The PDK used here is IHP SG13G2 with a modified .lib file: the timing, capacitance and power values were changed, while the .lef, .gds and wire RC files are unchanged. All results below are for the modified .lib, and differ from what the original PDK gives.

`config.mk`:
```
export PLATFORM = ihp-sg13g2
export DESIGN_NAME = npi_traffic_master
export DESIGN_NICKNAME = d
export VERILOG_FILES = /design/src/rtl/npi_traffic_master.sv
export SDC_FILE = /design/constraint.sdc
export NUM_CORES = 1
export LEC_CHECK = 0
export BUFFER_PORTS_ARGS = -buffer_cell sg13g2_buf_1
export CAP_MARGIN = 0
export CORE_MARGIN = 22
export CORE_UTILIZATION = 57
export DETAILED_ROUTE_END_ITERATION = 10
export LIB_FILES = /design/modified/sg13g2_stdcell_typ_1p20V_25C.lib
export PLACE_DENSITY = 0.95
export SYNTH_ARGS = -nofsm -noshare
export SYNTH_HDL_FRONTEND = slang
export SYNTH_SLANG_ARGS = --single-unit
export TNS_END_PERCENT = 10
```
`constraint.sdc`:
```
create_clock -name Clk -period 6.1 [get_ports Clk]
set_input_delay 0.61 -clock Clk [delete_from_list [all_inputs] [get_ports Clk]]
set_output_delay 0.61 -clock Clk [all_outputs]
set_load 0.05 [all_outputs]
```
`src/rtl/npi_traffic_master.sv`:
```
// Self-checking NPI traffic master: writes an address-derived pattern in 4-beat bursts,
// reads it back and compares each beat. Optional macro: NPI_TRAFFIC_LOOP_EN (continuous passes).
module npi_traffic_master #(
    parameter int unsigned C_PIM_DATA_WIDTH = 64,
    parameter logic [31:0] C_BASE_ADDR      = 32'h0000_0000,
    parameter int unsigned C_NUM_BURSTS     = 16
) (
    input  logic                            Clk,
    input  logic                            Rst,
    input  logic                            PIM_InitDone,
    output logic [31:0]                     PIM_Addr,
    output logic                            PIM_AddrReq,
    input  logic                            PIM_AddrAck,
    output logic                            PIM_RNW,
    output logic [3:0]                      PIM_Size,
    output logic                            PIM_RdModWr,
    output logic [C_PIM_DATA_WIDTH-1:0]     PIM_WrFIFO_Data,
    output logic [C_PIM_DATA_WIDTH/8-1:0]   PIM_WrFIFO_BE,
    output logic                            PIM_WrFIFO_Push,
    output logic                            PIM_WrFIFO_Flush,
    input  logic                            PIM_WrFIFO_Empty,
    input  logic                            PIM_WrFIFO_AlmostFull,
    input  logic [C_PIM_DATA_WIDTH-1:0]     PIM_RdFIFO_Data,
    output logic                            PIM_RdFIFO_Pop,
    output logic                            PIM_RdFIFO_Flush,
    input  logic                            PIM_RdFIFO_Empty,
    input  logic [1:0]                      PIM_RdFIFO_Latency,
    input  logic [3:0]                      PIM_RdFIFO_RdWdAddr,
    output logic                            Done,
    output logic                            Error,
    output logic [15:0]                     ErrCount
);

    localparam logic [7:0] LastBurst = 8'(C_NUM_BURSTS - 1);

    typedef enum logic [2:0] {
        StIdle, StWFill, StWReq, StWDrain, StRReq, StRData, StDone
    } state_e;

    state_e      state_q, state_d;
    logic [7:0]  burst_q, burst_d;
    logic [1:0]  wbeat_q, wbeat_d;
    logic [2:0]  pop_cnt_q, pop_cnt_d;
    logic [1:0]  cmp_cnt_q, cmp_cnt_d;
    logic [1:0]  lat_q, lat_d;
    logic        p1_vld_q, p1_vld_d, p2_vld_q, p2_vld_d;
    logic [63:0] p1_dat_q, p1_dat_d, p2_dat_q, p2_dat_d;
    logic        error_q, error_d;
    logic [15:0] err_cnt_q, err_cnt_d;
    logic        pass_q, pass_d;
    logic        flush_q;

    logic [31:0] burst_addr;
    logic [63:0] exp_data;
    logic        cmp_vld;
    logic [63:0] cmp_dat;
    logic        mismatch;
    logic        unused_rdwdaddr;

    function automatic logic [63:0] beat_pattern(input logic [31:0] base, input logic [1:0] beat,
                                                 input logic invert);
        logic [31:0] a;
        a = base + {27'd0, beat, 3'd0};
        return {~a, a} ^ {64{invert}};
    endfunction

    assign unused_rdwdaddr  = ^PIM_RdFIFO_RdWdAddr;
    assign PIM_Size         = 4'h2;
    assign PIM_RdModWr      = 1'b0;
    assign PIM_WrFIFO_BE    = '1;
    assign PIM_WrFIFO_Flush = flush_q;
    assign PIM_RdFIFO_Flush = flush_q;
    assign Error            = error_q;
    assign ErrCount         = err_cnt_q;

    assign burst_addr     = C_BASE_ADDR + {19'd0, burst_q, 5'd0};
    assign PIM_RdFIFO_Pop = (state_q == StRData) && !PIM_RdFIFO_Empty && !pop_cnt_q[2];
    assign exp_data       = beat_pattern(burst_addr, pop_cnt_q[1:0], pass_q);

    // The compare tap follows the latency sampled when this burst's request was issued.
    always_comb begin
        cmp_vld = 1'b0;
        cmp_dat = '0;
        case (lat_q)
            2'd0: begin
                cmp_vld = PIM_RdFIFO_Pop;
                cmp_dat = exp_data;
            end
            2'd1: begin
                cmp_vld = p1_vld_q;
                cmp_dat = p1_dat_q;
            end
            default: begin
                cmp_vld = p2_vld_q;
                cmp_dat = p2_dat_q;
            end
        endcase
    end

    assign mismatch = cmp_vld && (cmp_dat != 64'(PIM_RdFIFO_Data));

    always_comb begin
        state_d         = state_q;
        burst_d         = burst_q;
        wbeat_d         = wbeat_q;
        pop_cnt_d       = pop_cnt_q;
        cmp_cnt_d       = cmp_cnt_q;
        lat_d           = lat_q;
        pass_d          = pass_q;
        p1_vld_d        = 1'b0;
        p1_dat_d        = p1_dat_q;
        p2_vld_d        = 1'b0;
        p2_dat_d        = p2_dat_q;
        error_d         = error_q;
        err_cnt_d       = err_cnt_q;
        PIM_Addr        = '0;
        PIM_AddrReq     = 1'b0;
        PIM_RNW         = 1'b0;
        PIM_WrFIFO_Push = 1'b0;
        PIM_WrFIFO_Data = '0;
        Done            = 1'b0;

        if (mismatch) begin
            error_d = 1'b1;
            if (err_cnt_q != 16'hFFFF) begin
                err_cnt_d = err_cnt_q + 16'd1;
            end
        end

        case (state_q)
            StIdle: begin
                if (PIM_InitDone) begin
                    state_d = StWFill;
                    burst_d = '0;
                    wbeat_d = '0;
                end
            end
            StWFill: begin
                PIM_WrFIFO_Data = C_PIM_DATA_WIDTH'(beat_pattern(burst_addr, wbeat_q, pass_q));
                if (!PIM_WrFIFO_AlmostFull) begin
                    PIM_WrFIFO_Push = 1'b1;
                    wbeat_d         = wbeat_q + 2'd1;
                    if (wbeat_q == 2'd3) begin
                        state_d = StWReq;
                    end
                end
            end
            StWReq: begin
                PIM_AddrReq = 1'b1;
                PIM_Addr    = burst_addr;
                if (PIM_AddrAck) begin
                    if (burst_q == LastBurst) begin
                        state_d = StWDrain;
                    end else begin
                        burst_d = burst_q + 8'd1;
                        state_d = StWFill;
                    end
                end
            end
            StWDrain: begin
                if (PIM_WrFIFO_Empty) begin
                    state_d = StRReq;
                    burst_d = '0;
                    lat_d   = PIM_RdFIFO_Latency;
                end
            end
            StRReq: begin
                PIM_AddrReq = 1'b1;
                PIM_RNW     = 1'b1;
                PIM_Addr    = burst_addr;
                if (PIM_AddrAck) begin
                    state_d   = StRData;
                    pop_cnt_d = '0;
                    cmp_cnt_d = '0;
                end
            end
            StRData: begin
                p1_vld_d = PIM_RdFIFO_Pop;
                p1_dat_d = exp_data;
                p2_vld_d = p1_vld_q;
                p2_dat_d = p1_dat_q;
                if (PIM_RdFIFO_Pop) begin
                    pop_cnt_d = pop_cnt_q + 3'd1;
                end
                if (cmp_vld) begin
                    cmp_cnt_d = cmp_cnt_q + 2'd1;
                    if (cmp_cnt_q == 2'd3) begin
                        if (burst_q == LastBurst) begin
                            state_d = StDone;
                        end else begin
                            burst_d = burst_q + 8'd1;
                            state_d = StRReq;
                            lat_d   = PIM_RdFIFO_Latency;
                        end
                    end
                end
            end
            StDone: begin
                Done = 1'b1;
`ifdef NPI_TRAFFIC_LOOP_EN
                state_d = StWFill;
                burst_d = '0;
                wbeat_d = '0;
                pass_d  = ~pass_q;
`endif
            end
            default: state_d = StIdle;
        endcase
    end

    always_ff @(posedge Clk) begin
        if (Rst) begin
            state_q   <= StIdle;
            burst_q   <= '0;
            wbeat_q   <= '0;
            pop_cnt_q <= '0;
            cmp_cnt_q <= '0;
            lat_q     <= '0;
            pass_q    <= 1'b0;
            p1_vld_q  <= 1'b0;
            p1_dat_q  <= '0;
            p2_vld_q  <= 1'b0;
            p2_dat_q  <= '0;
            error_q   <= 1'b0;
            err_cnt_q <= '0;
            flush_q   <= 1'b1;
        end else begin
            state_q   <= state_d;
            burst_q   <= burst_d;
            wbeat_q   <= wbeat_d;
            pop_cnt_q <= pop_cnt_d;
            cmp_cnt_q <= cmp_cnt_d;
            lat_q     <= lat_d;
            pass_q    <= pass_d;
            p1_vld_q  <= p1_vld_d;
            p1_dat_q  <= p1_dat_d;
            p2_vld_q  <= p2_vld_d;
            p2_dat_q  <= p2_dat_d;
            error_q   <= error_d;
            err_cnt_q <= err_cnt_d;
            flush_q   <= 1'b0;
        end
    end

endmodule

```
`ihp-sg13g2_excerpts/config.mk`:
```
# Excerpt of ihp-sg13g2/config.mk
# A value set with ?= is a default, which the design's own settings replace.
export DONT_USE_CELLS += \
sg13g2_lgcp_1 \
sg13g2_sighold \
sg13g2_slgcp_1 \
sg13g2_dfrbp_2
export CORE_MARGIN ?= 17.5
export PLACE_DENSITY ?= 0.65
export MIN_ROUTING_LAYER    ?= Metal2
export MAX_ROUTING_LAYER    ?= Metal5
```
`ihp-sg13g2_excerpts/tech.lef`:
```
# Excerpt of ihp-sg13g2/lef/sg13g2_tech.lef
LAYER Metal2
  TYPE ROUTING ;
  DIRECTION VERTICAL ;
  PITCH 0.48 ;
  WIDTH 0.20 ;
END Metal2
LAYER Metal3
  TYPE ROUTING ;
  DIRECTION HORIZONTAL ;
  PITCH 0.42 ;
  WIDTH 0.20 ;
END Metal3
LAYER Metal4
  TYPE ROUTING ;
  DIRECTION VERTICAL ;
  PITCH 0.48 ;
  WIDTH 0.20 ;
END Metal4
LAYER Metal5
  TYPE ROUTING ;
  DIRECTION HORIZONTAL ;
  PITCH 0.42 ;
  WIDTH 0.20 ;
END Metal5
# Excerpt of ihp-sg13g2/lef/sg13g2_stdcell.lef
SITE CoreSite
  CLASS CORE ;
  SIZE 0.48 BY 3.78 ;
END CoreSite
```
`ihp-sg13g2_excerpts/setRC.tcl`:
```
# Excerpt of ihp-sg13g2/setRC.tcl
# kohm/um and pF/um, for estimates until the routed wires are extracted.
set_layer_rc -layer Metal2 -resistance 2.53519E-03 -capacitance 1.69121E-04
set_layer_rc -layer Metal3 -resistance 1.54329E-03 -capacitance 1.82832E-04
set_layer_rc -layer Metal4 -resistance 6.31424E-04 -capacitance 1.66454E-04
set_layer_rc -layer Metal5 -resistance 6.84051E-04 -capacitance 8.57431E-05
set_wire_rc -signal -resistance 2.07259E-03 -capacitance 1.73072E-04
set_wire_rc -clock -resistance 2.48603E-03 -capacitance 1.44812E-04
```
`ihp-sg13g2_excerpts/modified/cells.lib`:
```
/* modified .lib: these are not the original PDK's values */
/* An excerpt, not the whole library; the values are the modified ones that the flow read. It holds,
   for a selection of cell families, the type with the most total area after synthesis (run 1). Some
   cells of the worst setup path after synthesis (run 1) are included. Some of that path's arcs have
   their delay table, with only the index points near the path's slews and loads. Where several
   tables fit an arc's edges, the slowest sets its delay; tables that set no delay on this path are
   left out. Further tables are examples, with their first few index points only. Everything else is
   left out. */
/* /design/modified/sg13g2_stdcell_typ_1p20V_25C.lib (modified) */
library (sg13g2_stdcell_typ_1p20V_25C) {
  delay_model : table_lookup;
  capacitive_load_unit (1,pf);
  leakage_power_unit : "1pW";
  time_unit : "1ns";
  voltage_unit : "1V";
  nom_voltage : 1.2;
  power_lut_template (POWER_7x7ds1) {
    variable_1 : input_transition_time;
    variable_2 : total_output_net_capacitance;
  }
  lu_table_template (TIMING_DELAY_7x7ds1) {
    variable_1 : input_net_transition;
    variable_2 : total_output_net_capacitance;
  }
  power_lut_template (passive_POWER_7x1ds1) {
    variable_1 : input_transition_time;
  }
  cell (sg13g2_a21oi_1) {
    area : 9.072;
    cell_leakage_power : 66.3967;
    pin (Y) {
      direction : "output";
      function : "!((A1*A2)+B1)";
      max_capacitance : 0.3;
      timing () {
        related_pin : "A2";
        timing_sense : negative_unate;
        timing_type : combinational;
        cell_fall (TIMING_DELAY_7x7ds1) {
          index_1 ("0.0966, 0.174");
          index_2 ("0.001, 0.0234");
          values ( \
            "0.0826787, 0.200165", \
            "0.10426, 0.237032" \
          );
        }
      }
      internal_power () {
        related_pin : "B1";
        rise_power (POWER_7x7ds1) {
          index_1 ("0.0186, 0.0966, 0.174");
          index_2 ("0.001, 0.0234");
          values ( \
            "0.00260164, 0.00312072", \
            "0.00253268, 0.00283201", \
            "0.00271133, 0.0027432" \
          );
        }
      }
    }
    pin (A1) {
      direction : "input";
      capacitance : 0.00385782;
      rise_capacitance : 0.00382198;
      fall_capacitance : 0.00389366;
    }
    pin (A2) {
      direction : "input";
      capacitance : 0.00390335;
      rise_capacitance : 0.00396265;
      fall_capacitance : 0.00384404;
    }
    pin (B1) {
      direction : "input";
      capacitance : 0.00368421;
      rise_capacitance : 0.00377446;
      fall_capacitance : 0.00359397;
    }
  }
  cell (sg13g2_and2_1) {
    area : 9.072;
    cell_leakage_power : 75.6855;
    pin (X) {
      direction : "output";
      function : "(A*B)";
      max_capacitance : 0.3;
    }
    pin (A) {
      direction : "input";
      capacitance : 0.00282224;
      rise_capacitance : 0.00282425;
      fall_capacitance : 0.00282022;
    }
    pin (B) {
      direction : "input";
      capacitance : 0.00281509;
      rise_capacitance : 0.00287434;
      fall_capacitance : 0.00275584;
    }
  }
  cell (sg13g2_and4_1) {
    area : 14.5152;
    pin (X) {
      direction : "output";
      function : "(A*B*C*D)";
      max_capacitance : 0.3;
      timing () {
        related_pin : "C";
        timing_sense : positive_unate;
        timing_type : combinational;
        cell_rise (TIMING_DELAY_7x7ds1) {
          index_1 ("0.174, 0.3294");
          index_2 ("0.001, 0.0234");
          values ( \
            "0.326587, 0.475575", \
            "0.386375, 0.54092" \
          );
        }
      }
    }
    pin (A) {
      direction : "input";
      capacitance : 0.00263044;
      rise_capacitance : 0.0026156;
      fall_capacitance : 0.00264529;
    }
    pin (B) {
      direction : "input";
      capacitance : 0.00277033;
      rise_capacitance : 0.00280859;
      fall_capacitance : 0.00273205;
    }
    pin (C) {
      direction : "input";
      capacitance : 0.00276522;
      rise_capacitance : 0.00281382;
      fall_capacitance : 0.00271663;
    }
    pin (D) {
      direction : "input";
      capacitance : 0.00277406;
      rise_capacitance : 0.00283313;
      fall_capacitance : 0.00271497;
    }
  }
  cell (sg13g2_buf_1) {
    area : 7.2576;
    cell_leakage_power : 88.2536;
    pin (X) {
      direction : "output";
      function : "A";
      max_capacitance : 0.3;
      internal_power () {
        related_pin : "A";
        rise_power (POWER_7x7ds1) {
          index_1 ("0.0186, 0.0966, 0.174");
          index_2 ("0.001, 0.0234");
          values ( \
            "0.00760018, 0.00814548", \
            "0.00723926, 0.00768622", \
            "0.00728978, 0.00761767" \
          );
        }
      }
    }
    pin (A) {
      direction : "input";
      capacitance : 0.00239919;
      rise_capacitance : 0.00243029;
      fall_capacitance : 0.00236809;
    }
  }
  cell (sg13g2_buf_8) {
    area : 23.5872;
    pin (X) {
      direction : "output";
      function : "A";
      max_capacitance : 2.4;
      timing () {
        related_pin : "A";
        timing_sense : positive_unate;
        timing_type : combinational;
        cell_rise (TIMING_DELAY_7x7ds1) {
          index_1 ("0.0966, 0.174");
          index_2 ("0.001, 0.1872, 0.312");
          values ( \
            "0.121782, 0.218004, 0.274837", \
            "0.153759, 0.252533, 0.309244" \
          );
        }
      }
    }
    pin (A) {
      direction : "input";
      capacitance : 0.00907973;
      rise_capacitance : 0.00923138;
      fall_capacitance : 0.00892808;
    }
  }
  cell (sg13g2_dfrbpq_1) {
    area : 48.9888;
    cell_leakage_power : 510.516;
    pin (Q) {
      direction : "output";
      function : "IQ";
      max_capacitance : 0.3;
      timing () {
        related_pin : "CLK";
        timing_sense : non_unate;
        timing_type : rising_edge;
        cell_rise (TIMING_DELAY_7x7ds1) {
          index_1 ("0.0186, 0.0966, 0.174");
          index_2 ("0.001, 0.0234");
          values ( \
            "0.189138, 0.268083", \
            "0.234598, 0.314239", \
            "0.265658, 0.345152" \
          );
        }
      }
    }
    pin (CLK) {
      direction : "input";
      capacitance : 0.00362828;
      rise_capacitance : 0.00388985;
      fall_capacitance : 0.00332312;
      internal_power () {
        rise_power (passive_POWER_7x1ds1) {
          index_1 ("0.0186, 0.0966, 0.174");
          values ( \
            "0.0121515, 0.0117266, 0.0117556" \
          );
        }
      }
    }
    pin (D) {
      direction : "input";
      capacitance : 0.0018597;
      rise_capacitance : 0.00184648;
      fall_capacitance : 0.00187293;
    }
    pin (RESET_B) {
      direction : "input";
      capacitance : 0.00666352;
      rise_capacitance : 0.00667653;
      fall_capacitance : 0.00665268;
    }
    ff (IQ,IQN) {
      clear : "RESET_B'";
      clocked_on : "CLK";
      next_state : "D";
    }
  }
  cell (sg13g2_inv_1) {
    area : 5.4432;
    cell_leakage_power : 59.853;
    pin (Y) {
      direction : "output";
      function : "!(A)";
      max_capacitance : 0.3;
      timing () {
        related_pin : "A";
        timing_sense : negative_unate;
        timing_type : combinational;
        cell_rise (TIMING_DELAY_7x7ds1) {
          index_1 ("0.0186, 0.0966, 0.174");
          index_2 ("0.001, 0.0234");
          values ( \
            "0.0289962, 0.119705", \
            "0.0561651, 0.179604", \
            "0.0697376, 0.227052" \
          );
        }
      }
    }
    pin (A) {
      direction : "input";
      capacitance : 0.00332624;
      rise_capacitance : 0.00338627;
      fall_capacitance : 0.00326622;
    }
  }
  cell (sg13g2_mux2_1) {
    area : 18.144;
    cell_leakage_power : 189.681;
    pin (X) {
      direction : "output";
      function : "(!S*A0)+(S*A1)";
      max_capacitance : 0.3;
      timing () {
        related_pin : "S";
        timing_sense : negative_unate;
        timing_type : combinational;
        when : "(A0 * !A1)";
        cell_rise (TIMING_DELAY_7x7ds1) {
          index_1 ("0.0186, 0.0966, 0.174");
          index_2 ("0.001, 0.0234, 0.039");
          values ( \
            "0.220723, 0.352976, 0.43641", \
            "0.284328, 0.416779, 0.50024", \
            "0.323884, 0.456286, 0.539596" \
          );
        }
      }
    }
    pin (A0) {
      direction : "input";
      capacitance : 0.00258591;
      rise_capacitance : 0.0026254;
      fall_capacitance : 0.00254641;
    }
    pin (A1) {
      direction : "input";
      capacitance : 0.00268269;
      rise_capacitance : 0.00272202;
      fall_capacitance : 0.00264336;
    }
    pin (S) {
      direction : "input";
      capacitance : 0.00469679;
      rise_capacitance : 0.00473983;
      fall_capacitance : 0.00465375;
    }
  }
  cell (sg13g2_nand2_1) {
    area : 7.2576;
    cell_leakage_power : 77.9958;
    pin (Y) {
      direction : "output";
      function : "!(A*B)";
      max_capacitance : 0.3;
      timing () {
        related_pin : "A";
        timing_sense : negative_unate;
        timing_type : combinational;
        cell_rise (TIMING_DELAY_7x7ds1) {
          index_1 ("0.0186, 0.0966, 0.174");
          index_2 ("0.001, 0.0234");
          values ( \
            "0.0318052, 0.121604", \
            "0.0611878, 0.181318", \
            "0.075851, 0.228631" \
          );
        }
      }
    }
    pin (A) {
      direction : "input";
      capacitance : 0.00320338;
      rise_capacitance : 0.00324968;
      fall_capacitance : 0.00315708;
    }
    pin (B) {
      direction : "input";
      capacitance : 0.00330571;
      rise_capacitance : 0.00343659;
      fall_capacitance : 0.00317482;
    }
  }
  cell (sg13g2_nor2_1) {
    area : 7.2576;
    cell_leakage_power : 49.7541;
    pin (Y) {
      direction : "output";
      function : "!(A+B)";
      max_capacitance : 0.3;
    }
    pin (A) {
      direction : "input";
      capacitance : 0.00392248;
      rise_capacitance : 0.00388571;
      fall_capacitance : 0.00395924;
    }
    pin (B) {
      direction : "input";
      capacitance : 0.00376559;
      rise_capacitance : 0.00386067;
      fall_capacitance : 0.00367049;
    }
  }
  cell (sg13g2_nor4_2) {
    area : 21.7728;
    pin (Y) {
      direction : "output";
      function : "!(A+B+C+D)";
      max_capacitance : 0.6;
      timing () {
        related_pin : "B";
        timing_sense : negative_unate;
        timing_type : combinational;
        cell_rise (TIMING_DELAY_7x7ds1) {
          index_1 ("0.0966, 0.174");
          index_2 ("0.001, 0.0468");
          values ( \
            "0.251685, 0.779104", \
            "0.283222, 0.819661" \
          );
        }
      }
    }
    pin (A) {
      direction : "input";
      capacitance : 0.00742896;
      rise_capacitance : 0.00734313;
      fall_capacitance : 0.00751477;
    }
    pin (B) {
      direction : "input";
      capacitance : 0.00737514;
      rise_capacitance : 0.00735275;
      fall_capacitance : 0.00739751;
    }
    pin (C) {
      direction : "input";
      capacitance : 0.00731696;
      rise_capacitance : 0.00735319;
      fall_capacitance : 0.00728072;
    }
    pin (D) {
      direction : "input";
      capacitance : 0.00713882;
      rise_capacitance : 0.0073771;
      fall_capacitance : 0.00690055;
    }
  }
  cell (sg13g2_o21ai_1) {
    area : 9.072;
    cell_leakage_power : 68.3856;
    pin (Y) {
      direction : "output";
      function : "!((A1+A2)*B1)";
      max_capacitance : 0.3;
      timing () {
        related_pin : "A1";
        timing_sense : negative_unate;
        timing_type : combinational;
        cell_rise (TIMING_DELAY_7x7ds1) {
          index_1 ("0.0186, 0.0966, 0.174");
          index_2 ("0.001, 0.0234, 0.039");
          values ( \
            "0.0915729, 0.306369, 0.453448", \
            "0.130627, 0.350764, 0.498231", \
            "0.156021, 0.388758, 0.536765" \
          );
        }
      }
    }
    pin (A1) {
      direction : "input";
      capacitance : 0.00300068;
      rise_capacitance : 0.00308312;
      fall_capacitance : 0.00291824;
    }
    pin (A2) {
      direction : "input";
      capacitance : 0.00297313;
      rise_capacitance : 0.00313951;
      fall_capacitance : 0.00280676;
    }
    pin (B1) {
      direction : "input";
      capacitance : 0.00285657;
      rise_capacitance : 0.00293666;
      fall_capacitance : 0.00277648;
    }
  }
  cell (sg13g2_or3_1) {
    area : 12.7008;
    cell_leakage_power : 104.854;
    pin (X) {
      direction : "output";
      function : "(A+B+C)";
      max_capacitance : 0.3;
      timing () {
        related_pin : "A";
        timing_sense : positive_unate;
        timing_type : combinational;
        cell_rise (TIMING_DELAY_7x7ds1) {
          index_1 ("0.0186, 0.0966");
          index_2 ("0.001, 0.0234, 0.039");
          values ( \
            "0.0923157, 0.189042, 0.251547", \
            "0.150782, 0.248072, 0.31052" \
          );
        }
      }
    }
    pin (A) {
      direction : "input";
      capacitance : 0.00238669;
      rise_capacitance : 0.00239643;
      fall_capacitance : 0.00237697;
    }
    pin (B) {
      direction : "input";
      capacitance : 0.00232542;
      rise_capacitance : 0.00235923;
      fall_capacitance : 0.00229161;
    }
    pin (C) {
      direction : "input";
      capacitance : 0.00221083;
      rise_capacitance : 0.00229944;
      fall_capacitance : 0.00212224;
    }
  }
  cell (sg13g2_tiehi) {
    area : 7.2576;
    cell_leakage_power : 52.8402;
    pin (L_HI) {
      direction : "output";
      function : "1";
    }
  }
  cell (sg13g2_xnor2_1) {
    area : 14.5152;
    cell_leakage_power : 151.918;
    pin (Y) {
      direction : "output";
      function : "!(A^B)";
      max_capacitance : 0.3;
      timing () {
        related_pin : "A";
        timing_sense : non_unate;
        timing_type : combinational;
        cell_rise (TIMING_DELAY_7x7ds1) {
          index_1 ("0.0186, 0.0966");
          index_2 ("0.001, 0.0234");
          values ( \
            "0.0658193, 0.225562", \
            "0.0991447, 0.264485" \
          );
        }
      }
    }
    pin (A) {
      direction : "input";
      capacitance : 0.00517205;
      rise_capacitance : 0.00520258;
      fall_capacitance : 0.00514151;
    }
    pin (B) {
      direction : "input";
      capacitance : 0.00468125;
      rise_capacitance : 0.00470084;
      fall_capacitance : 0.00466165;
    }
  }
}
```
# results with the modified .lib
# Word-level counts from Yosys, hierarchy flattened
# Cells that the tools add are included.
# totals
reg_bits	168
latch_bits	0
ram_bits	0
rom_bits	0
inputBits	77
out_inout_bits	133
n_memories	0
# op_classes
n_addsub	7
multipliers	0
div_mod_pow	0
order_cmp	0
eq_ne	22
shifts	0
mux	42
n_bitwise	4
reduce_logical	20
# ops
op	count
$pmux 64 s2	1
$mux 64	1
$ne 64x64->1	1
$not 14->32	2
$mux 8	6
$pmux 8 s4	1
$mux 3	10
$add 13x5->14	2
$pmux 3 s7	1
$mux 2	10
$ne 2x2->1 const B	9
$add 16x1->16 const B	1
$ne 16x16->1 const B	1
$mux 13	1
$pmux 2 s2	3
$eq 3x3->1 const B	3
$reduce_and 3->1	3
$reduce_and 9->1	1
$add 8x1->8 const B	1
$eq 8x4->1 const B	1
$eq 3x2->1 const B	2
$mux 1	6
$pmux 3 s2	1
$reduce_and 6->1	1
17 further kinds	26

# Longest topological paths before layout
# Gate-level depths: netlist (run 1).
# logic_depth
word_depth	6
depth_mapped	12
mapped_depth_nobuf	8

# Worst setup path after synthesis (run 1)
# Ideal clock, no wire load.
# synth_timing
path_kind	input port to flip-flop
start	input port PIM_RdFIFO_Data[34]
end	register err_cnt_q[2], in the netlist ErrCount[2]
setup_time_ps	157
t_arrival_ps	2662
slack_ps	3281
path_stages	9
n_path_buf	1
path_cell_list	nor4_2 > nor2b_1 > a21oi_1 > nor4_2 > and4_1 > and3_1 > buf_8 > nor3_2 > mux2_1
# synth_between
elab_chain_cells	3
# synth_rtl
element	line_no	source
start: declaration	23	input logic [C_PIM_DATA_WIDTH-1:0] PIM_RdFIFO_Data,
$ne 64x64->1	100	assign mismatch = cmp_vld && (cmp_dat != 64'(PIM_RdFIFO_Data));
$logic_and 1x1->1	100	
$reduce_and 2->1 (no line)	n/a	
end signal: assignment	240	err_cnt_q <= err_cnt_d;
end: declaration	49	logic [15:0] err_cnt_q, err_cnt_d;
# Every way passes these cells.
# A chain may end at the register's enable or synchronous reset.

# Worst setup path after layout (run 1)
# layout_timing
start	register lat_q[1]
end	register err_cnt_q[7], in the netlist ErrCount[7]
# layout_between
elab_chain_cells	5
elab_cells_between_ends	7
classes_between	eq/ne (2); mux (2); reduce/logical (3)
# layout_rtl
element	line_no	source
start: declaration	45	logic [1:0] lat_q, lat_d;
start signal: assignment	233	lat_q <= lat_d;
$eq 2x1->1 / $logic_not 2->1 (equally long branches)	84	case (lat_q)
$pmux 64 s2	84	
$ne 64x64->1	100	
$logic_and 1x1->1 *	100	
$reduce_and 2->1 (no line) *	n/a	
# Every way passes the cells marked *; elsewhere a longest branch is shown, timed or not.

# Cells and area after synthesis (run 1), for the excerpt's cell types
# synth_cell_usage
cell	count	area_um2
dfrbpq_1	82	4017.1
buf_1	103	747.5
a21oi_1	73	662.3
nand2_1	89	645.9
nor2_1	61	442.7
o21ai_1	47	426.4
and2_1	31	281.2
mux2_1	14	254.0
inv_1	30	163.3
nor4_2	6	130.6
xnor2_1	8	116.1
buf_8	4	94.3
or3_1	7	88.9
and4_1	5	72.6
tiehi	1	7.3
types not in the excerpt (26)	185	2048.1
all cells	746	10198.4

# Cell delays on the worst setup path before layout (run 1)
# Ideal clock, no wire load.
# synth_launch
path_kind	input port to flip-flop
port_arrival_ns	0.6100
# synth_path_arcs
cell	pins	edges	input_slew_ns	fanout	load_pF	arc_delay_ns
nor4_2	A->Y	fall->rise	0.0000	1	0.0030	0.2233
nor2b_1	B_N->Y	rise->rise	0.1668	1	0.0040	0.2720
a21oi_1	A2->Y	rise->fall	0.1018	1	0.0074	0.1180
nor4_2	B->Y	fall->rise	0.1086	1	0.0028	0.2775
and4_1	C->X	rise->rise	0.1850	2	0.0063	0.3662
and3_1	C->X	rise->rise	0.0938	1	0.0092	0.2796
buf_8	A->X	rise->rise	0.1073	8	0.0525	0.1529
nor3_2	B->Y	rise->fall	0.0555	1	0.0046	0.0836
mux2_1	S->X	fall->rise	0.0838	1	0.0018	0.2789
# synth_path_end
t_arrival_ns	2.6620
t_required_ns	5.9434
slack_ns	3.2815

# results with the modified .lib
==> results of run 1 <==
==> layout by cell type, fill, tap and decap left out, types with 25 or more instances in the layout <==
| cell | count |
|---|---|
| tiehi | 91 |
| nand2_1 | 89 |
| inv_1 | 30 |
| nor2_1 | 61 |
| o21ai_1 | 47 |
| tielo | 50 |
| nand3_1 | 25 |
| a21oi_1 | 73 |
| dfrbpq_1 | 82 |
| and2_1 | 31 |
| buf_1 | 196 |
==> state kept, by name, summed over array words and instances (netlist names), 3 cells and up <==
| register | flops |
|---|---|
| p1_dat_q | 21 |
| p2_dat_q | 21 |
| ErrCount | 16 |
| burst_q | 8 |
| pop_cnt_q | 3 |
| state_q | 3 |
==> cell usage after synthesis, drive strengths merged, types with 9 or more instances <==
master    n
nor2b    23
nor3     15
buf     124
inv      33
nand2    91
a22oi     9
nor2     65
nand2b   23
dfrbpq   82
nor4     18
mux2     14
a21oi    74
and2     31
nand4    18
nand3    25
o21ai    47
==> layout make-up <==
type,count,share of cell area (%)
flip-flops and latches,82,33.13
clock buffers,31,4.909
repair buffers,196,11.73
multi-input cells,505,40.14
inverters,33,1.646
tie cells,141,8.441
==> logic make-up (layout without fill, tap and decap cells) <==
group / Yosys count / in the layout / share of synthesized area [%]
compound gates: 139 / 139 / 13.02
buf+inv: 157 / 260 / 12.76
mux: 14 / 14 / 2.491
simple gates: 337 / 337 / 30.07
flops: 82 / 82 / 39.39
xor+xnor: 15 / 15 / 2.135
other cells: 2 / 141 / 0.1423
==> worst paths after layout <==
kind / cells past startpoint / from / slack, ns / to
worst max-delay path: 10 / lat_q[1]$_SDFFE_PP0P_ / 2.28 / ErrCount[7]$_SDFFE_PP0P_
worst min-delay path: 2 / p2_dat_q[62]$_SDFFE_PP0P_ / 0.40 / p2_dat_q[62]$_SDFFE_PP0P_
worst min register to register: 2 / p2_dat_q[62]$_SDFFE_PP0P_ / 0.40 / p2_dat_q[62]$_SDFFE_PP0P_
worst max register to register: 10 / lat_q[1]$_SDFFE_PP0P_ / 2.28 / ErrCount[7]$_SDFFE_PP0P_
==> report_power, final <==
| part | switching (mW) | internal (mW) |
|---|---|---|
| Combinational | 0.339 | 0.102 |
| Clock | 0.168 | 0.376 |
| Sequential | 0.00580 | 0.807 |
==> metal layers <==
| metal | routed length [um] | GRT usage, % | vias up |
|---|---|---|---|
| Metal4 | 1042 | 0.3193 | 5 |
| Metal3 | 10860 | 15.67 | 222 |
| Metal1 | - | - | 2831 |
| Metal2 | 11910 | 24.83 | 2427 |
| Metal5 | 24 | 0 | - |
==> critical path, cell delays in order, from the launching register on <==
cell and delay [ns]:
dfrbpq_1 0.38, buf_1 0.29, buf_1 0.30, buf_1 0.28, a21oi_1 0.13, o21ai_1 0.12
nand4_1 0.25, nor4_2 0.46, nand3_1 0.69, and4_1 0.46, mux2_1 0.30
==> results by group, run 1 <==
Finish
  • Fillcell total: 869
  • FF/Latch Area: 4017 um^2
  • Non-Filler Instances: 988
  • Proportion of layout cells with a drive suffix above 1: 5.364%
  • Antenna cells: 0
  • Final core utilization: 68.67%
  • Final #Nets: 1053
  • Final Instance Area: 12120 um^2
  • Multi-input gate area: 4866 um^2
  • Area grow syn2layout: 18.88%

Logic synthesis
  • Top-area cell type share of the netlist area: 39.39%
  • Largest area contributor in the netlist: dfrbpq_1
  • Yosys warnings: 1
  • Mapped Cells: 746
  • Top_reg_cell synth: dfrbpq_1
  • Post-synthesis area per instance: 13.67 um^2
  • Mapped Area: 10200 um^2
  • Sequential area share after synthesis: 39.39%
  • Ranking of synthesized cells by area: dfrbpq_1 39%, buf_1 7.3%, a21oi_1 6.5%
  • Distinct cells, synth: 41
  • Synthesized flop and latch total: 82

Status
  • Outcome: complete, but fails checks
  • Failing checks: fanout limit

Clock network
  • PostCTS Resize Cnt: 0
  • Max Buffers Root-to-Sink: 2
  • Postcts setup bufs: 0
  • Clk slew on worst S/H paths: 0.05 ns
  • Num CTS Buffers: 17
  • CTS Sinks: 82
  • CTS tree: done
  • Cts hold-fix bufs: 0
  • Clock latency on the worst-skew pair: 0.47 ns
  • H-Tree Depth: 4
  • Root Driver: buf_4

Detailed routing
  • 1st-iter DRT viols: 408
  • WL final: 23840 um
  • Wire per inst: 24.13 um
  • DR vias: 5485
  • DRC: 0
  • Pre-antenna DRT Iters: 5
  • Via-to-Cell Ratio: 5.552
  • Antenna-violating nets left: 0

Die
  • Die ar.: 31600 um^2
  • Die width: 177.8 um
  • Num rows: 35
  • Die span in y: 177.8 um
  • Core box area: 17650 um^2
  • Tap cells: 0
  • Count of boundary I/O pins: 210
  • Initial core utilization: 57.77%

STA
  • Max frequency: 262.1 MHz
  • Setup_tns: 0 ns
  • Final setup vio count: 0
  • Fin crit share: 62.55%
  • Worst Skew: 0.004488 ns
  • Max-fanout violation count: 1
  • RSZ-0062 raised after global routing: no
  • Hold WS: 0.3980 ns
  • Slew @ Worst Pin: 0.6273 ns
  • Max_slew headroom: 74.98%
  • Final hold vios: 0
  • Tmin final: 3.816 ns
  • Final Worst Setup Slack: 2.284 ns
  • Slew Limit Fails: 0

Placement
  • DP HPWL: 19310 um
  • IO Port Bufs: 146
  • DP Area: 11530 um^2
  • Cells after DPL: 957
  • Worst slack, placed: 2.418 ns
  • Final GP Congestion: 0.6078

Global routing
  • Vias in the first global route: 5363
  • First-pass GRT wire length: 35660 um
  • Grt ovf: 0
  • Largest net degree at the start of global routing: 17
  • Initial antenna violation count: 0
  • Gr usage total: 9.926%

Min path
  • Tightest Hold Check Type: register to register

Critical path
  • Worst path required time: 6.41 ns
  • Crit. End Element: register
  • Startpoint types: register
  • WP data arrival: 4.13 ns
  • Critical path class: register to register
  • Largest fanout on the critical path: 8

Power
  • Leak: 352.9 nW
  • Total Power: 1.799 mW
  • Max VDD drop: 0.002482 V
  • PwrDens: 148.3 nW/um^2

Flow run
  • Maxcap violations: 0
(Power assumes the default switching activity.)
==> inputs of run 2 (changes only) <==
Settings changed: CORE_UTILIZATION 57 to 48, PLACE_DENSITY 0.95 to 0.87.
Clock period 6.1 ns to 3.5 ns, I/O delays scaled along.
# results with the modified .lib
==> results by group, run 2 (synthesis results as in run 1) <==
Placement
  • DP HPWL: 20200 um (was 19310 um)
  • Final GP Congestion: 0.6289 (was 0.6078)
  • IO Port Bufs: 146 (unchanged)
  • Cells after DPL: 963 (was 957)

Critical path
  • Crit path cell chain: buf_1, inv_8, o21ai_1, a21oi_1, nor4_2, and4_1, and3_1, buf_2, buf_1, nor2_2, mux2_1 (was buf_1, buf_1, buf_1, a21oi_1, o21ai_1, nand4_1, nor4_2, nand3_1, and4_1, mux2_1)
  • CP Depth: 11 (was 10)
  • Startpoint types: register (unchanged)
  • Critical path class: register to register (unchanged)
  • Max incr delay on CP: 0.41 ns (was 0.69 ns)
  • CP delay by family, top: simple AND/OR/NAND/NOR gates (unchanged)
  • Worst r2r path cells: 11 (was 10)
  • WP data arrival: 3.53 ns (was 4.13 ns)
  • Crit. End Element: register (unchanged)
  • Worst path required time: 3.76 ns (was 6.41 ns)
  • Cell repeated most along the worst path: buf_1 (unchanged)
  • Largest fanout on the critical path: 8 (unchanged)
  • Crit-path slowest cell: and4_1 (was nand3_1)
  • Worst path bufs/invs: 4 (was 3)

Die
  • Count of boundary I/O pins: 210 (unchanged)
  • Num rows: 38 (was 35)
  • Die ar.: 36010 um^2 (was 31600 um^2)
  • Die width: 189.8 um (was 177.8 um)
  • Core box area: 20890 um^2 (was 17650 um^2)
  • Tap cells: 0 (unchanged)
  • Initial core utilization: 48.82% (was 57.77%)
  • Die span in y: 189.8 um (was 177.8 um)

Clock network
  • CTS tree: done (unchanged)
  • CTS Sinks: 82 (unchanged)
  • Clk slew on worst S/H paths: 0.04 ns (was 0.05 ns)
  • Postcts setup bufs: 0 (unchanged)
  • Num CTS Buffers: 17 (unchanged)
  • Cts hold-fix bufs: 0 (unchanged)
  • PostCTS Resize Cnt: 0 (unchanged)
  • H-Tree Depth: 4 (unchanged)
  • Clock latency on the worst-skew pair: 0.42 ns (was 0.47 ns)
  • Root Driver: buf_8 (was buf_4)
  • Max Buffers Root-to-Sink: 2 (unchanged)

STA
  • Fin crit share: 93.47% (was 62.55%)
  • Max frequency: 305.7 MHz (was 262.1 MHz)
  • Slew Limit Fails: 0 (unchanged)
  • Worst Skew: 0.01099 ns (was 0.004488 ns)
  • Tmin final: 3.271 ns (was 3.816 ns)
  • Hold WS: 0.1221 ns (was 0.3980 ns)
  • Max-fanout violation count: 1 (unchanged)
  • Setup_tns: 0 ns (unchanged)
  • Final hold vios: 0 (unchanged)
  • Final setup vio count: 0 (unchanged)
  • Max_slew headroom: 81.00% (was 74.98%)
  • Slew @ Worst Pin: 0.4763 ns (was 0.6273 ns)
  • RSZ-0062 raised after global routing: no (unchanged)

Power
  • Switching share of power: 26.24% (was 28.54%)
  • Clk pwr share: 40.2% (was 30.3%)
  • Internal power: 2.699 mW (was 1.285 mW)
  • Total Power: 3.660 mW (was 1.799 mW)
  • Max VDD drop: 0.005714 V (was 0.002482 V)
  • Leak: 513.1 nW (was 352.9 nW)
  • Seq pwr share: 38.9% (was 45.2%)
  • PwrDens: 291.7 nW/um^2 (was 148.3 nW/um^2)
  • Combinational share of power: 20.8% (was 24.5%)
  • NetSw: 960.6 uW (was 513.3 uW)

Detailed routing
  • Antenna-violating nets left: 0 (unchanged)
  • DR vias: 5486 (was 5485)
  • DR WL Metal4: 914 um (was 1042 um)
  • DRC: 0 (unchanged)
  • 1st-iter DRT viols: 388 (was 408)
  • Pre-antenna DRT Iters: 4 (was 5)
  • Metal3 wire length: 11140 um (was 10860 um)
  • WL Metal2: 12640 um (was 11910 um)
  • Wire per inst: 24.90 um (was 24.13 um)
  • WL final: 24750 um (was 23840 um)
  • Via-to-Cell Ratio: 5.519 (was 5.552)

Global routing
  • Vias in the first global route: 5393 (was 5363)
  • First-pass GRT wire length: 37350 um (was 35660 um)
  • Largest net degree at the start of global routing: 17 (unchanged)
  • Gr usage total: 9.102% (was 9.926%)
  • Grt ovf: 0 (unchanged)
  • Initial antenna violation count: 0 (unchanged)

Finish
  • Proportion of layout cells with a drive suffix above 1: 5.835% (was 5.364%)
  • Commonest cells after routing, fill and taps aside: 197 x buf_1, 91 x tiehi, 89 x nand2_1, 82 x dfrbpq_1, 73 x a21oi_1 (was 196 x buf_1, 91 x tiehi, 89 x nand2_1, 82 x dfrbpq_1, 73 x a21oi_1)
  • Commonest non-fill, non-tap cell in the layout: buf_1 (unchanged)
  • Final #Nets: 1059 (was 1053)
  • Area grow syn2layout: 23.04% (was 18.88%)
  • Non-Filler Instances: 994 (was 988)
  • Antenna cells: 0 (unchanged)
  • Final core utilization: 60.07% (was 68.67%)

Flow run
  • Maxcap violations: 0 (unchanged)

Min path
  • Tightest Hold Check Type: input pin to register (was register to register)
  • Worst hold path depth: 1 (was 2)

Status
  • Outcome: complete, but fails checks (unchanged)
  • Failing checks: fanout limit (unchanged)
[run 2: cell types whose count changed in the layout (fill, tap and decap cells not counted), sizes merged]
cell and change:
buf +6
[run 2: worst paths after layout]
check / from / to / slack [ns]
setup / recovery: lat_q[0]$_SDFFE_PP0P_ / ErrCount[4]$_SDFFE_PP0P_ / 0.23
hold reg to reg: p2_dat_q[9]$_SDFFE_PP0P_ / p2_dat_q[9]$_SDFFE_PP0P_ / 0.39
setup reg to reg: lat_q[0]$_SDFFE_PP0P_ / ErrCount[4]$_SDFFE_PP0P_ / 0.23
hold / removal: Rst / PIM_RdFIFO_Flush$_DFF_P_ / 0.12
[run 2: cell type report]
cell class	count	area, um^2
sequential	82	4017
fill	1130	8343
clock buffer	31	952.6
tie	141	1023
inverter	33	199.6
timing repair buffer	202	1490
multi-input combinational	505	4866
[run 2: per-layer routing]
layer	share of wire (%)	GRT usage, %	up-vias
Metal5	0.21	0	-
Metal4	3.7	0.07473	4
Metal3	45	14.19	171
Metal2	51	23.18	2466
Metal1	-	-	2845
[run 2: power groups by stage]
stage                     combinational [mW]  sequential (mW)  clock [mW]
after global placement                 0.749             1.44           0
after global routing                   0.807             1.43        1.53
after CTS                              0.758             1.42        1.49
final                                  0.762             1.43        1.47
after detailed placement               0.755             1.44           0
after floorplan                        0.658             1.43           0
[run 2: stage by stage]
stage | instance area (um^2) | worst slack, ns
2_1_floorplan | 11210 | 0.6953
4_1_cts | 12550 | 0.2701
3_5_place_dp | 11600 | 0.3043
5_1_grt | 12550 | 0.02889
3_3_place_gp | 11600 | 0.3744
6_report | 12550 | 0.2287
==> inputs of run 3 (changes only) <==
Settings changed: ABC_AREA set to 1.
# results with the modified .lib
==> results by group, run 3 <==
Status
  • Outcome: complete, but fails checks (unchanged)
  • Failing checks: fanout limit (unchanged)

Die
  • Tap cells: 0 (unchanged)
  • Initial core utilization: 48.59% (was 48.82%)
  • Core box area: 20820 um^2 (was 20890 um^2)
  • Num rows: 38 (unchanged)
  • Die width: 189.2 um (was 189.8 um)
  • Count of boundary I/O pins: 210 (unchanged)
  • Die span in y: 189.2 um (was 189.8 um)
  • Die ar.: 35790 um^2 (was 36010 um^2)

Detailed routing
  • Wire per inst: 23.08 um (was 24.90 um)
  • Via-to-Cell Ratio: 5.145 (was 5.519)
  • Pre-antenna DRT Iters: 5 (was 4)
  • WL final: 24910 um (was 24750 um)
  • DR vias: 5551 (was 5486)
  • DRC: 0 (unchanged)
  • Antenna-violating nets left: 0 (unchanged)
  • 1st-iter DRT viols: 326 (was 388)

Finish
  • Final core utilization: 60.39% (was 60.07%)
  • Proportion of layout cells with a drive suffix above 1: 4.819% (was 5.835%)
  • Final #Nets: 1144 (was 1059)
  • Area grow syn2layout: 24.28% (was 23.04%)
  • Non-Filler Instances: 1079 (was 994)
  • Commonest non-fill, non-tap cell in the layout: buf_1 (unchanged)
  • Fillcell total: 1167 (was 1130)
  • Commonest cells after routing, fill and taps aside: 197 x buf_1, 161 x nand2_1, 97 x inv_1, 91 x tiehi, 90 x a21oi_1 (was 197 x buf_1, 91 x tiehi, 89 x nand2_1, 82 x dfrbpq_1, 73 x a21oi_1)
  • Antenna cells: 0 (unchanged)

Critical path
  • Worst r2r path cells: 15 (was 11)
  • R2R setup slack: 0.37 ns (was 0.23 ns)
  • WP data arrival: 3.38 ns (was 3.53 ns)
  • Largest fanout on the critical path: 8 (unchanged)
  • Worst reg2reg endpoint: ErrCount[0]$_SDFFE_PP0P_ (was ErrCount[4]$_SDFFE_PP0P_)
  • Reg2reg start: lat_q[1]$_SDFFE_PP0P_ (was lat_q[0]$_SDFFE_PP0P_)
  • Worst path required time: 3.75 ns (was 3.76 ns)
  • Critical path class: register to register (unchanged)
  • Startpoint types: register (unchanged)
  • Crit. End Element: register (unchanged)

Logic synthesis
  • Top-area cell type share of the netlist area: 39.71% (was 39.39%)
  • Largest area contributor in the netlist: dfrbpq_1 (unchanged)
  • Commonest cells in the netlist: 161 x nand2_1, 111 x buf_1, 97 x inv_1 (was 103 x buf_1, 89 x nand2_1, 82 x dfrbpq_1)
  • Yosys warnings: 1 (unchanged)
  • Mapped Area: 10120 um^2 (was 10200 um^2)
  • Distinct cells, synth: 35 (was 41)
  • Most common cell in the netlist: nand2_1 (was buf_1)
  • Sequential area share after synthesis: 39.71% (was 39.39%)
  • Ranking of synthesized cells by area: dfrbpq_1 40%, nand2_1 12%, a21oi_1 8.1% (was dfrbpq_1 39%, buf_1 7.3%, a21oi_1 6.5%)
  • Mapped Cells: 833 (was 746)
  • Synthesized flop and latch total: 82 (unchanged)
  • Post-synthesis area per instance: 12.15 um^2 (was 13.67 um^2)
  • Top_reg_cell synth: dfrbpq_1 (unchanged)

STA
  • Max_slew headroom: 72.23% (was 81.00%)
  • Final setup vio count: 0 (unchanged)
  • Worst Skew: 0.004273 ns (was 0.01099 ns)
  • Max frequency: 319.1 MHz (was 305.7 MHz)
  • Max-fanout violation count: 1 (unchanged)
  • Hold WS: 0.1319 ns (was 0.1221 ns)
  • RSZ-0062 raised after global routing: no (unchanged)
  • Setup_tns: 0 ns (unchanged)
  • Tmin final: 3.133 ns (was 3.271 ns)
  • Slew Limit Fails: 0 (unchanged)
  • Slew @ Worst Pin: 0.6962 ns (was 0.4763 ns)
  • Fin crit share: 89.53% (was 93.47%)
  • Final hold vios: 0 (unchanged)

Min path
  • Worst hold path depth: 1 (unchanged)
  • Hold EP: PIM_RdFIFO_Flush$_DFF_P_ (unchanged)
  • HP Start: Rst (unchanged)
  • Tightest Hold Check Type: input pin to register (unchanged)

Global routing
  • Initial antenna violation count: 0 (unchanged)
  • Gr usage total: 9.281% (was 9.102%)
  • Grt ovf: 0 (unchanged)
  • First-pass GRT wire length: 38000 um (was 37350 um)
  • Largest net degree at the start of global routing: 17 (unchanged)
  • Vias in the first global route: 5510 (was 5393)

Clock network
  • Root Driver: buf_8 (unchanged)
  • CTS Sinks: 82 (unchanged)
  • Max Buffers Root-to-Sink: 2 (unchanged)
  • H-Tree Depth: 4 (unchanged)
  • Num CTS Buffers: 17 (unchanged)
  • CTS tree: done (unchanged)
  • Cts hold-fix bufs: 0 (unchanged)
  • Postcts setup bufs: 0 (unchanged)
  • Clock latency on the worst-skew pair: 0.41 ns (was 0.42 ns)
  • Clk slew on worst S/H paths: 0.04 ns (about the same)

Placement
  • IO Port Bufs: 146 (unchanged)
  • Final GP Congestion: 0.5853 (was 0.6289)
  • Cells after DPL: 1048 (was 963)
  • DP HPWL: 20130 um (was 20200 um)

Power
  • Leak: 505.2 nW (was 513.1 nW)
  • Total Power: 4.062 mW (was 3.660 mW)
  • PwrDens: 323.0 nW/um^2 (was 291.7 nW/um^2)
  • Max VDD drop: 0.005401 V (was 0.005714 V)

Flow run
  • Maxcap violations: 0 (unchanged)
[run 3: changes by cell type after synthesis, moves of 8 or more]
cell / change
nand3_1: +41
inv_1: +67
nor2b_1: -19
mux2_1: -14
nand2_1: +72
nor4_1: -10
and2_1: -31
buf_1: +8
a21oi_1: +17
[run 3: worst max path at each step]
| stage | startpoint | to | cells past startpoint |
|---|---|---|---|
| final | lat_q[1]$_SDFFE_PP0P_ | ErrCount[0]$_SDFFE_PP0P_ | 15 |
| after global routing | lat_q[1]$_SDFFE_PP0P_ | ErrCount[0]$_SDFFE_PP0P_ | 15 |
| after CTS | lat_q[1]$_SDFFE_PP0P_ | ErrCount[0]$_SDFFE_PP0P_ | 15 |
| after detailed placement | lat_q[1]$_SDFFE_PP0P_ | ErrCount[0]$_SDFFE_PP0P_ | 15 |
| after global placement | lat_q[1]$_SDFFE_PP0P_ | ErrCount[0]$_SDFFE_PP0P_ | 15 |
| after floorplan | state_q[1]$_SDFFE_PP0P_ | burst_q[1]$_SDFFE_PP0P_ | 17 |
[run 3: layout make-up]
class / count / area (um^2) / share of cell area, %
clock buffer: 31 / 952.6 / 7.576
inverter: 104 / 593.3 / 4.719
timing repair buffer: 201 / 1495 / 11.89
tie: 141 / 1023 / 8.139
sequential: 82 / 4017 / 31.95
multi-input combinational: 520 / 4492 / 35.73
[run 3: logic make-up after synthesis]
group	after synthesis	synth area share (%)
AOI/OAI and AO/OA	149	13.63
xor gates and xnor gates	13	1.865
buffers and inverters	229	15.75
DFF	82	39.71
other	2	0.1435
and+or+nand+nor	358	28.91
[run 3: timing repair]
item / in CTS / in global routing
hold endpoints to repair: 0 / 0
gates resized for setup: 0 / 1
setup endpoints to repair: 0 / 8
[run 3: metal layers]
layer	vias to the layer above	share of wire (%)	routed length, um	track usage, %
Metal5	-	0.064	16	0
Metal1	2995	-	-	-
Metal3	168	42	10570	14.17
Metal2	2386	54	13490	23.87
Metal4	2	3.3	827	0.2379
[run 3: power by group]
| group | internal, mW | switching (mW) | total [mW] |
|---|---|---|---|
| clock | 1.11 | 0.367 | 1.48 |
| combinational | 0.267 | 0.761 | 1.03 |
| sequential | 1.51 | 0.0473 | 1.55 |
[run 3: critical path, stage by stage (launching register included)]
cell,delay (ns)
dfrbpq_1,0.27
nor2_2,0.40
buf_1,0.29
nand2_1,0.21
nand4_1,0.12
nand2_1,0.11
nor2_1,0.20
nand2_1,0.16
inv_1,0.07
nand2_1,0.09
nor2_1,0.19
a21oi_2,0.16
buf_1,0.23
buf_1,0.25
nand3b_1,0.13
a21oi_1,0.10
[run 3: metrics by stage]
stage                     cell area [um^2]  setup slack (ns)
final                                12570            0.3666
after global routing                 12570           0.05621
after CTS                            12570            0.3776
after detailed placement             11620            0.3954
after global placement               11620            0.4818
after floorplan                      11130            0.6659
